### config.mk
export PLATFORM = asap7
export DESIGN_NAME = hub75_rx
export DESIGN_NICKNAME = d
export VERILOG_FILES = /design/src/rtl/hub75_rx.sv
export SDC_FILE = /design/constraint.sdc
export NUM_CORES = 1
export LEC_CHECK = 0
export BUFFER_PORTS_ARGS = -buffer_cell BUFx2_ASAP7_75t_R
export CAP_MARGIN = 20
export CELL_PAD_IN_SITES_DETAIL_PLACEMENT = 0
export CELL_PAD_IN_SITES_GLOBAL_PLACEMENT = 2
export CORE_UTILIZATION = 43
export CORNER = WC
export CTS_BUF_LIST = BUFx8_ASAP7_75t_R
export DETAILED_ROUTE_END_ITERATION = 10
export GPL_ROUTABILITY_DRIVEN = 0
export PLACE_DENSITY = 0.95
export SLEW_MARGIN = 0
export SYNTH_ARGS = -nofsm -noshare
export SYNTH_HDL_FRONTEND = slang
export SYNTH_SLANG_ARGS = --single-unit
### constraint.sdc
# times in ps, capacitances in fF
create_clock -name clk_in -period 754 [get_ports clk_in]
set_input_delay 188.5 -clock clk_in [delete_from_list [all_inputs] [get_ports clk_in]]
set_output_delay 188.5 -clock clk_in [all_outputs]
set_load 2 [all_outputs]
### src/rtl/hub75_rx.sv
`default_nettype none
// ============================================================================
// Module   : hub75_rx
// Purpose  : HUB75 panel sniffer that re-times the panel bus into clk_in and
//            delivers each latched row over a valid/ready handshake.
//            Macro HUB75_RX_OE_MEAS_EN enables OE-active cycle measurement.
// Revision : 1.0
// ============================================================================
module hub75_rx #(
    parameter int NUM_COLS  = 64,
    parameter int SCAN_RATE = 32
) (
    input  logic                         clk_in,
    input  logic                         rst_in,
    input  logic                         hub75_clk,
    input  logic [2:0]                   hub75_rgb0,
    input  logic [2:0]                   hub75_rgb1,
    input  logic                         hub75_latch,
    input  logic                         hub75_OE,
    input  logic [$clog2(SCAN_RATE)-1:0] hub75_addr,
    output logic [3*NUM_COLS-1:0]        row_rgb0,
    output logic [3*NUM_COLS-1:0]        row_rgb1,
    output logic [$clog2(SCAN_RATE)-1:0] row_addr,
    output logic                         row_valid,
    input  logic                         row_ready,
    output logic                         row_len_err,
    output logic                         overrun,
    output logic [15:0]                  row_oe_cycles
);
    localparam int ADDR_W = $clog2(SCAN_RATE);
    localparam int ROW_W  = 3 * NUM_COLS;
    localparam int SYNC_W = 9 + ADDR_W;
    localparam int CNT_W  = $clog2(NUM_COLS + 2);
    localparam logic [CNT_W-1:0] CNT_FULL = CNT_W'(NUM_COLS);
    localparam logic [CNT_W-1:0] CNT_SAT  = CNT_W'(NUM_COLS + 1);
    localparam logic [0:0] ST_EMPTY = 1'b0;
    localparam logic [0:0] ST_FULL  = 1'b1;

    logic [SYNC_W-1:0] r_s1, r_s2, r_s3;
    logic [1:0]        r_warm;
    logic              r_clk_pulse, r_latch_pulse;
    logic              w_s2_clk, w_s2_latch;
    logic              w_s3_clk, w_s3_latch, w_s3_oe;
    logic [ADDR_W-1:0] w_s3_addr;
    logic [2:0]        w_s3_rgb0, w_s3_rgb1;

    assign w_s2_clk   = r_s2[SYNC_W-1];
    assign w_s2_latch = r_s2[SYNC_W-2];
    assign {w_s3_clk, w_s3_latch, w_s3_oe, w_s3_addr, w_s3_rgb0, w_s3_rgb1} = r_s3;

    // Edge pulses are registered so they line up with the r_s3 data they qualify.
    always_ff @(posedge clk_in) begin
        if (rst_in) begin
            r_s1          <= '0;
            r_s2          <= '0;
            r_s3          <= '0;
            r_warm        <= 2'd0;
            r_clk_pulse   <= 1'b0;
            r_latch_pulse <= 1'b0;
        end else begin
            r_s1          <= {hub75_clk, hub75_latch, hub75_OE, hub75_addr, hub75_rgb0, hub75_rgb1};
            r_s2          <= r_s1;
            r_s3          <= r_s2;
            if (r_warm != 2'd3) r_warm <= r_warm + 2'd1;
            r_clk_pulse   <= (r_warm == 2'd3) && w_s2_clk && !w_s3_clk;
            r_latch_pulse <= (r_warm == 2'd3) && w_s2_latch && !w_s3_latch;
        end
    end

    logic [ROW_W-1:0] r_sr0, r_sr1, w_sr0_next, w_sr1_next;
    logic [CNT_W-1:0] r_cnt, w_cnt_next;

    // Shift is applied ahead of a same-cycle latch, so capture uses the next values.
    always_comb begin
        w_sr0_next = r_sr0;
        w_sr1_next = r_sr1;
        w_cnt_next = r_cnt;
        if (r_clk_pulse) begin
            w_sr0_next = {r_sr0[ROW_W-4:0], w_s3_rgb0};
            w_sr1_next = {r_sr1[ROW_W-4:0], w_s3_rgb1};
            if (r_cnt != CNT_SAT) w_cnt_next = r_cnt + CNT_W'(1);
        end
    end

    always_ff @(posedge clk_in) begin
        if (rst_in) begin
            r_sr0 <= '0;
            r_sr1 <= '0;
            r_cnt <= '0;
        end else begin
            r_sr0 <= w_sr0_next;
            r_sr1 <= w_sr1_next;
            r_cnt <= r_latch_pulse ? '0 : w_cnt_next;
        end
    end

    logic [0:0] r_state, w_state_next;
    logic       w_load, w_set_ovr;

    always_ff @(posedge clk_in) begin
        if (rst_in) r_state <= ST_EMPTY;
        else        r_state <= w_state_next;
    end

    always_comb begin
        w_state_next = r_state;
        w_load       = 1'b0;
        w_set_ovr    = 1'b0;
        case (r_state)
            ST_EMPTY: begin
                if (r_latch_pulse) begin
                    w_load       = 1'b1;
                    w_state_next = ST_FULL;
                end
            end
            ST_FULL: begin
                if (r_latch_pulse) begin
                    if (row_ready) w_load    = 1'b1;
                    else           w_set_ovr = 1'b1;
                end else if (row_ready) begin
                    w_state_next = ST_EMPTY;
                end
            end
            default: w_state_next = ST_EMPTY;
        endcase
    end

    always_comb begin
        row_valid = (r_state == ST_FULL);
    end

    always_ff @(posedge clk_in) begin
        if (rst_in) begin
            row_rgb0    <= '0;
            row_rgb1    <= '0;
            row_addr    <= '0;
            row_len_err <= 1'b0;
            overrun     <= 1'b0;
        end else begin
            if (w_load) begin
                row_rgb0    <= w_sr0_next;
                row_rgb1    <= w_sr1_next;
                row_addr    <= w_s3_addr;
                row_len_err <= (w_cnt_next != CNT_FULL);
            end
            if (w_set_ovr) overrun <= 1'b1;
        end
    end

`ifdef HUB75_RX_OE_MEAS_EN
    logic [15:0] r_oe_cnt;

    always_ff @(posedge clk_in) begin
        if (rst_in) begin
            r_oe_cnt      <= 16'd0;
            row_oe_cycles <= 16'd0;
        end else begin
            if (r_latch_pulse)                          r_oe_cnt <= 16'd0;
            else if (!w_s3_oe && r_oe_cnt != 16'hFFFF)  r_oe_cnt <= r_oe_cnt + 16'd1;
            if (w_load) row_oe_cycles <= r_oe_cnt;
        end
    end
`else
    logic w_unused_oe;
    assign w_unused_oe   = w_s3_oe;
    assign row_oe_cycles = 16'd0;
`endif

endmodule
`default_nettype wire

# --- Word level (Yosys, flattened, before mapping) ---
# Index checks and enable logic that the tools add are counted.
# Widths: inputs -> output; s select.
totals:
  register_bits: 829
  in_bits: 17
  output_inout_bits: 408
  elab_cells: 42
classes:
  n_addsub: 2
  eq_ne: 4
  n_mux: 13
  bitwise: 1
  reduce_logical: 7
op_table:
  columns: ["operator", "count"]
  rows:
  - ["$mux 192", 2]
  - ["$mux 7", 2]
  - ["$ne 7x7->1 const B", 2]
  - ["$add 7x1->7 const B", 1]
  - ["$mux 1", 7]
  - ["$logic_and 1x1->1", 4]
  - ["$pmux 1 s2", 2]
  - ["$add 2x1->2 const B", 1]
  - ["$eq 2x2->1 const B", 1]
  - ["$logic_not 1->1", 2]
  - ["$ne 2x2->1 const B", 1]
  - ["$reduce_or 2->1", 1]
  - ["$not 1->1", 1]

# --- Longest topological paths before layout ---
# Gate-level depths: netlist of the first run.
logic_depth:
  depth_word: 4
  mapped_depth: 8
  ltp_nobuf: 4

# --- Least setup slack after synthesis of the first run ---
# No wires, ideal clock.
synth_timing:
  path_kind: "input-to-reg"
  startpoint: "input row_ready"
  endpoint: "register row_rgb0[181]"
  setup_ps: 27.6
  arrival_time_ps: 449.5
  required_time_ps: 726.4
  setup_slack_ps: 277.0
  path_stages: 7
  path_buffers: 4
  cell_sequence: "NOR2x1 > NOR2x1 > BUFx3 > BUFx3 > BUFx2 > OA211x2 > BUFx2"
synth_via:
  elab_chain_len: 3
synth_rtl:
  columns: ["element", "line_no", "rtl"]
  rows:
  - ["from (decl)", "25", "input logic row_ready,"]
  - ["$mux 1", "118", "if (row_ready) w_load = 1'b1;"]
  - ["$mux 1", "117", "if (r_latch_pulse) begin"]
  - ["$pmux 1 s2", "109", "case (r_state)"]
  - ["to (signal assigned)", "141", "row_rgb0 <= w_sr0_next;"]
  - ["to (decl)", "21", "output logic [3*NUM_COLS-1:0] row_rgb0,"]
# Every way passes these cells.
# A chain may end at the register's enable or synchronous reset.

# --- Final worst setup path of the first run ---
layout_timing:
  startpoint: "register r_clk_pulse"
  endpoint: "register row_rgb0[13]"
layout_via:
  elab_chain_len: 1
layout_rtl:
  columns: ["element", "line_no", "rtl"]
  rows:
  - ["from (decl)", "41", "logic r_clk_pulse, r_latch_pulse;"]
  - ["from (signal assigned)", "65", "r_clk_pulse <= (r_warm == 2'd3) && w_s2_clk && !w_s3_clk;"]
  - ["$mux 192", "78", "if (r_clk_pulse) begin"]
# Every way passes these cells.

==> results of run 1 <==
## worst paths after layout
path,cells after the start,slack [ps],startpoint,to
setup / recovery,5,193,r_clk_pulse,row_rgb0[13]
hold / removal,1,64,r_s1[8],r_s2[8]
setup reg to reg,5,193,r_clk_pulse,row_rgb0[13]
hold reg to reg,1,64,r_s1[8],r_s2[8]
## metrics by stage
step | hold slack [ps] | area, µm² | setup slack (ps) | power [W]
2_1_floorplan | 71.7 | 496 | 277 | 0.00114
3_3_place_gp | 71.8 | 493 | 174 | 0.00114
3_5_place_dp | 72.1 | 493 | 168 | 0.00114
4_1_cts | 61.9 | 518 | 208 | 0.00193
5_1_grt | 60.9 | 518 | 184 | 0.00197
6_report | 64.0 | 518 | 193 | 0.00191
## final cells by class
class / instances / area share
clock buffers: 124 / 0.0419
clock inverters: 54 / 0.00597
inverters: 401 / 0.0341
multi-input cells: 2007 / 0.363
flip-flops and latches: 826 / 0.465
well taps: 313 / 0.0176
tie cells: 16 / 0.00135
repair buffers: 473 / 0.0709
## power by group through the flow
stage                     registers (W)   logic, W  clock network (W)
after floorplan                 0.00108  0.0000612                  0
after global placement          0.00108  0.0000658                  0
after detailed placement        0.00108  0.0000660                  0
after CTS                       0.00104  0.0000662           0.000818
after global routing            0.00104  0.0000691           0.000855
final                           0.00104  0.0000654           0.000806
## flip-flops by register name (all words and copies together), names as in the netlist
name	count
r_s1	13
r_warm	2
r_latch_pulse	1
row_rgb0	192
r_s3	13
r_s2	13
r_sr0	192
r_clk_pulse	1
row_addr	5
row_len_err	1
overrun	1
r_sr1	192
row_rgb1	192
r_cnt	7
row_valid	1
## per-layer routing
layer / global-route usage / vias up / share of wire
M6: 0 / 0 / 0
M5: 0.0232 / 2 / 0.036
M7: 0 / - / 0
M3: 0.156 / 1206 / 0.46
M4: 0.0282 / 371 / 0.083
M1: - / 11700 / -
M2: 0.199 / 15500 / 0.43
## cells by family after synthesis
family | synth area share
simple gates | 0.216
buf+inv | 0.135
flops | 0.486
compound gates | 0.162
xor+xnor | 0.000677
other cells | 0.0000883
## cell usage after synthesis (2+ instances only)
| master | n |
|---|---|
| BUFx2 | 631 |
| NAND2x1 | 390 |
| OA21x2 | 3 |
| OR4x1 | 2 |
| OR2x2 | 2 |
| AND3x1 | 6 |
| OA211x2 | 390 |
| BUFx3 | 34 |
| AOI21x1 | 2 |
| OR3x1 | 3 |
| BUFx12f | 2 |
| AND2x2 | 400 |
| NOR2x1 | 414 |
| AO21x1 | 385 |
| DFFHQNx1 | 826 |
| INVx1 | 401 |
==> run summary, run 1 <==
Worst VDD drop - 0.00143 V
CTS tree - done
worst-skew pair later-pin latency - 140 ps
fin nets - 3,844
switching share of power - 0.210
wire per inst - 2.17 µm
outcome - completed
Antenna Nets Post-Route - 0
crit-path max cell delay - 167 ps
Flop pwr share - 0.545
Post-Place Cells - 4,036
Setup Skew - 11.0 ps
Crit path buffers/inverters - 1
combinational power share - 0.034
P_sw - 0.000401 W
post-CTS sizing - 0
Longest Clk Path Bufs - 3
vias in the first global route - 25.9k
P_int - 0.00150 W
worst path cell trace - BUFx5 -> AND2x2 -> AO21x1 -> NAND2x1 -> OA211x2
Final min period - 561 ps
area delta synth->final - 4.42%
normalized max-slew margin - 0.0451
Main synth FF type - DFFHQNx1
DR DRC count - 0
slowest cell on the critical path - DFFHQNx3
Pwr Density - 3700 mW/mm²
startpoint types - register
fill count - 5,688
Multi-input gate area - 188 µm²
Chip Height - 35.9 µm
Syn. warnings - 1
initial drt markers - 637
CORE AREA - 0.00114 mm²
clk sink count - 826
clk root buf - BUFx8
most frequent cells in the layout - DFFHQNx1, INVx1, BUFx2
Unique masters post-synth - 27
WL M4 - 756 µm
total grt overflow - 0
nature of the critical path endpoint - register
setup bufs post-CTS - 0
Worst-Margin Slew - 306 ps
fin util - 0.452
WL final - 9140 µm
largest net degree at the start of global routing - 95
layout cell share with drive strength beyond 1 - 0.361
Mapped Area - 496 µm²
Mapped Cells - 3,902
DR vias/cell - 6.84
Hold Buf Count CTS - 0
M3 wire len - 4170 µm
Via Count - 28.8k
n_diodes - 0
PortBufs - 407
max_cap viols - 0
Hold WC Path Type - reg -> reg
clk slew on worst S/H paths - 22 ps
die area - 0.00129 mm²
part of the Yosys area used for sequential elements - 0.486
CP max FO - 94
H-tree depth - 3
Non-Filler Instances - 4,214
Max Clk Rate - 1780 MHz
most area-hungry cell type in the Yosys netlist - DFFHQNx1
GRT Total Usage - 0.0828
initial core utilization - 0.433
CP delay by family, top - flip-flops
#FFs+latches synth - 826
RSZ-0062 raised after global routing - false
most common cell after layout, fill and taps aside - DFFHQNx1
Max Slew Vio Count - 0
required time worst endpoint - 869 ps
Synth area leaders - DFFHQNx1, BUFx2, OA211x2, NOR2x1, AND2x2
first-pass GRT wire length - 14,000 µm
Hold Fails Final Rpt - 0
setup_tns - 0 ps
Async S/R FF share, synth - 0
Reg area - 241 µm²
# rows - 125
arrival time at the worst endpoint - 676 ps
Synth top area share - 0.486
M2 Wirelength - 3890 µm
clock share of power - 0.421
io pins - 425
Die Width - 35.9 µm
P_leak - 7270 nW
Final period util - 0.744
DP Wirelength - 6040 µm
syn_area_per_cell - 0.127 µm²
first-pass iteration count of the detailed router - 4
Num CTS Buffers - 102
Setup-failing EPs final - 0
crit path kind - reg -> reg
(Power assumes the default switching activity.)
==> run 2: changes to the inputs <==
Settings changed: CORE_UTILIZATION 43 to 40, PLACE_DENSITY 0.95 to 0.9.
Clock period 754 ps to 590 ps, I/O delays scaled along.
==> run 2 against run 1 <==
  * Final area is 0.19% higher
  * Sequential power is 28% higher
  * Global-route usage fell by 0.26 points
  * Clock skew decreased by 0.73 ps
  * Die area rose by 7.1%
==> run summary, run 2 (same netlist as run 1, synthesis figures left out) <==
outcome - completed
Num CTS Buffers - 101 (-0.98%)
Hold WC Path Type - in -> reg
first-pass iteration count of the detailed router - 4 (unchanged)
reg2reg start - r_clk_pulse
Chip Height - 37.2 µm (+3.5%)
H-tree depth - 3 (unchanged)
worst-skew pair later-pin latency - 143 ps (+3 ps)
layout cell share with drive strength beyond 1 - 0.363 (+0.00182)
Non-Filler Instances - 4,235 (+0.50%)
required time worst endpoint - 707 ps (-162 ps)
GRT Total Usage - 0.0801 (-0.00263)
wire per inst - 2.22 µm (+2.3%)
Final Worst Setup Slack - 66.1 ps (-127 ps)
crit path kind - reg -> reg
most frequent cells in the layout - DFFHQNx1, INVx1, BUFx2
clk sink count - 826 (unchanged)
setup slack, reg-to-reg - 66 ps (-127 ps)
CTS tree - done
most common cell after layout, fill and taps aside - DFFHQNx1
n_diodes - 0 (unchanged)
setup_tns - 0 ps (unchanged)
largest net degree at the start of global routing - 94 (-1.1%)
arrival time at the worst endpoint - 641 ps (-35 ps)
Final period util - 0.888 (+0.144)
nature of the critical path endpoint - register
Pwr Density - 4720 mW/mm² (+28%)
Max Clk Rate - 1910 MHz (+7.1%)
io pins - 425 (unchanged)
normalized max-slew margin - 0.0905 (+0.0454)
max_cap viols - 0 (unchanged)
Final min period - 524 ps (-37.1 ps)
PortBufs - 407 (unchanged)
HP Start - hub75_addr[4]
Worst Hold Path EP - r_s1[10]
Max Slew Vio Count - 0 (unchanged)
clk slew on worst S/H paths - 21 ps (about the same)
Longest Clk Path Bufs - 3 (unchanged)
fill count - 6,106 (+7.3%)
setup bufs post-CTS - 0 (unchanged)
initial drt markers - 691 (+8.5%)
WL M4 - 842 µm (+11%)
Worst VDD drop - 0.00142 V (-1.1%)
RR Endpoint - row_rgb1[44]
first-pass GRT wire length - 14,300 µm (+2.4%)
RSZ-0062 raised after global routing - false
post-CTS sizing - 0 (unchanged)
M2 Wirelength - 4040 µm (+3.9%)
fin nets - 3,848 (+0.10%)
Die Width - 37.2 µm (+3.5%)
Hold Fails Final Rpt - 0 (unchanged)
clk root buf - BUFx8
Hold Buf Count CTS - 0 (unchanged)
initial core utilization - 0.402 (-0.0314)
startpoint types - register
pre-CTS WS - 88.9 ps (-79.3 ps)
total grt overflow - 0 (unchanged)
P_leak - 7290 nW (+0.27%)
area delta synth->final - 4.62%
Worst-Margin Slew - 291 ps (-14.5 ps)
Setup-failing EPs final - 0 (unchanged)
Setup Skew - 10.2 ps (-0.734 ps)
worst r2r path cells - 5 (unchanged)
M3 wire len - 4180 µm (+0.43%)
Via Count - 28.8k (-0.13%)
CORE AREA - 0.00123 mm² (+7.8%)
die area - 0.00138 mm² (+7.1%)
CP max FO - 93 (-1.1%)
WL final - 9400 µm (+2.8%)
DR vias/cell - 6.80 (-0.62%)
# rows - 130 (+4.0%)
Setup crit start - r_clk_pulse
DP Wirelength - 6250 µm (+3.4%)
Post-Place Cells - 4,054 (+0.45%)
worst hold path depth - 2 (+1)
Antenna Nets Post-Route - 0 (unchanged)
DR DRC count - 0 (unchanged)
vias in the first global route - 26.1k (+0.87%)
[run 2: per-layer routing]
layer,track usage,share of wire,up-vias
M7,0,0,-
M2,0.191,0.43,15500
M3,0.148,0.44,1201
M6,0,0,0
M1,-,-,11800
M4,0.0328,0.090,377
M5,0.0226,0.035,0
[run 2: how the worst max path moves through the flow]
stage                          to
floorplan           row_rgb0[181]
global placement    row_rgb1[172]
detailed placement  row_rgb1[172]
CTS                 row_rgb1[172]
global route         row_rgb1[43]
finish               row_rgb1[44]
[run 2: final cells by class]
type                    count  area (µm²)  share of cell area
tie cells                  16       0.700             0.00135
well taps                 326        9.51              0.0183
flip-flops and latches    826         241               0.465
repair buffers            478        37.3              0.0719
multi-input cells        2007         188               0.362
clock buffers             125        21.9              0.0422
clock inverters            56        2.90             0.00560
inverters                 401        17.6              0.0340
[run 2: worst max-delay path, cell delays in order (launching register included)]
cell,delay [ps]
DFFHQNx3,147
BUFx5,85
AND2x2,81
AO21x1,43
NAND2x1,23
OA211x2,45
[run 2: where the power goes]
part | internal, W | switching, W
combinational | 0.0000279 | 0.0000496
clock | 0.000574 | 0.000462
sequential | 0.00132 | 0.00000465
total | 0.00193 | 0.000516
[run 2: per-stage QoR]
step                      hold WS, ps  total power (W)  instance area (µm²)   util
after floorplan                  71.7          0.00145                  496      -
after global placement           71.8          0.00146                  494  0.400
after detailed placement         72.2          0.00146                  494  0.400
after CTS                        17.0          0.00247                  519  0.420
after global routing             14.3          0.00252                  519  0.420
final                            33.4          0.00245                  519  0.420
==> run 3: changes to the inputs <==
Clock period 590 ps to 560 ps, I/O delays scaled along.
==> run 3 against run 2 <==
  * Setup slack got worse by 5.9 ps
  * Hold slack lost 5.8 ps
  * Maximum frequency rose by 4.8%
  * Critical endpoint is now row_rgb1[190]
  * Combinational power grew 6.4%
  * Global-route usage down 0.071 points
  * Clock power rose by 5%
  * Register-to-register slack got worse by 6 ps
  * Sequential power is 5% higher
==> run summary, run 3 (same netlist as run 1, synthesis figures left out) <==
max_cap viols - 0 (unchanged)
area delta synth->final - 4.96%
setup_tns - 0 ps (unchanged)
Hold Buf Count CTS - 0 (unchanged)
# rows - 130 (unchanged)
n_diodes - 0 (unchanged)
Max Slew Vio Count - 0 (unchanged)
Worst VDD drop - 0.00152 V (+7.4%)
Num CTS Buffers - 101 (unchanged)
required time worst endpoint - 676 ps (-31 ps)
vias in the first global route - 25.9k (-0.87%)
Final min period - 500 ps (-24.1 ps)
largest net degree at the start of global routing - 95 (+1.1%)
crit path kind - reg -> reg
die area - 0.00138 mm² (unchanged)
Max Clk Rate - 2000 MHz (+4.8%)
Flop pwr share - 0.545 (+0.002)
RSZ-0062 raised after global routing - false
CORE AREA - 0.00123 mm² (unchanged)
most frequent cells in the layout - DFFHQNx1, BUFx2, INVx1
Pwr Density - 4950 mW/mm² (+4.8%)
initial core utilization - 0.402 (unchanged)
clk sink count - 826 (unchanged)
GRT Total Usage - 0.0794 (-0.000709)
total grt overflow - 0 (unchanged)
PortBufs - 407 (unchanged)
CTS tree - done
DP Wirelength - 6310 µm (+1.0%)
Setup-failing EPs final - 0 (unchanged)
startpoint types - register
Chip Height - 37.2 µm (unchanged)
first-pass iteration count of the detailed router - 4 (unchanged)
fill count - 6,062 (-0.72%)
outcome - completed
layout cell share with drive strength beyond 1 - 0.366 (+0.00316)
P_int - 0.00203 W (+5.3%)
Worst-Margin Slew - 241 ps (-50.3 ps)
H-tree depth - 3 (unchanged)
first-pass GRT wire length - 14,200 µm (-0.60%)
fin nets - 3,867 (+0.49%)
WL final - 9380 µm (-0.22%)
Via Count - 29.0k (+0.58%)
DR vias/cell - 6.82 (+0.34%)
clock share of power - 0.422 (about the same)
nature of the critical path endpoint - register
most common cell after layout, fill and taps aside - DFFHQNx1
normalized max-slew margin - 0.248 (+0.157)
Longest Clk Path Bufs - 3 (unchanged)
DR DRC count - 0 (unchanged)
setup bufs post-CTS - 0 (unchanged)
combinational power share - 0.034 (about the same)
Antenna Nets Post-Route - 0 (unchanged)
P_leak - 7360 nW (+0.85%)
wire per inst - 2.21 µm (-0.46%)
Setup Skew - 11.4 ps (+1.15 ps)
switching share of power - 0.209 (-0.00110)
clk root buf - BUFx8
arrival time at the worst endpoint - 616 ps (-25 ps)
fin util - 0.422 (+0.00135)
P_sw - 0.000540 W (+4.6%)
post-CTS sizing - 0 (unchanged)
Hold WC Path Type - in -> reg
CP max FO - 94 (+1.1%)
io pins - 425 (unchanged)
clk slew on worst S/H paths - 22 ps (about the same)
Final period util - 0.893 (+0.00461)
Die Width - 37.2 µm (unchanged)
initial drt markers - 625 (-9.6%)
worst-skew pair later-pin latency - 144 ps (about the same)
Hold Fails Final Rpt - 0 (unchanged)
-- run 3: final cells by class --
cell class	count	area (µm²)	share of cell area
flip-flops and latches	826	241	0.463
multi-input cells	2007	188	0.361
repair buffers	497	39.4	0.0756
clock buffers	125	21.9	0.0420
inverters	401	17.6	0.0339
well taps	326	9.51	0.0183
clock inverters	47	2.51	0.00482
tie cells	16	0.700	0.00135
-- run 3: power by group through the flow --
stage	registers [W]	clock network (W)	logic (W)
finish	0.00140	0.00109	0.0000875
global route	0.00140	0.00115	0.0000927
CTS	0.00140	0.00110	0.0000887
detailed placement	0.00145	0	0.0000884
global placement	0.00145	0	0.0000884
floorplan	0.00145	0	0.0000807
-- run 3: metal layers --
| layer | global-route usage | up-vias | routed length [µm] |
|---|---|---|---|
| M1 | - | 11800 | - |
| M2 | 0.194 | 15600 | 4130 |
| M3 | 0.147 | 1184 | 4170 |
| M4 | 0.0287 | 342 | 778 |
| M5 | 0.0211 | 0 | 301 |
| M6 | 0 | 0 | 0 |
| M7 | 0 | - | 0 |
-- run 3: critical path: stages (launching register included) --
cell,delay [ps]
DFFHQNx3,155
BUFx6f,76
AND2x2,73
AO21x1,43
NAND2x1,26
OA211x2,44
-- run 3: final timing paths --
path,from,to,slack (ps),depth (start not counted)
hold reg to reg,r_s2[4],r_s3[4],64,1
setup / recovery,r_clk_pulse,row_rgb1[190],60,5
hold / removal,hub75_addr[1],r_s1[7],28,2
setup reg to reg,r_clk_pulse,row_rgb1[190],60,5
-- run 3: metrics by stage --
| step | instances | cell area [µm²] | setup slack (ps) | total power (W) | hold slack, ps |
|---|---|---|---|---|---|
| final | 4245 | 520 | 60.2 | 0.00258 | 27.6 |
| after global placement | 4073 | 496 | 70.4 | 0.00154 | 71.8 |
| after detailed placement | 4073 | 496 | 71.1 | 0.00154 | 72.1 |
| after global routing | 4245 | 520 | 52.6 | 0.00265 | 7.94 |
| after floorplan | 3917 | 496 | 131 | 0.00153 | 71.7 |
| after CTS | 4245 | 520 | 68.3 | 0.00260 | 7.71 |
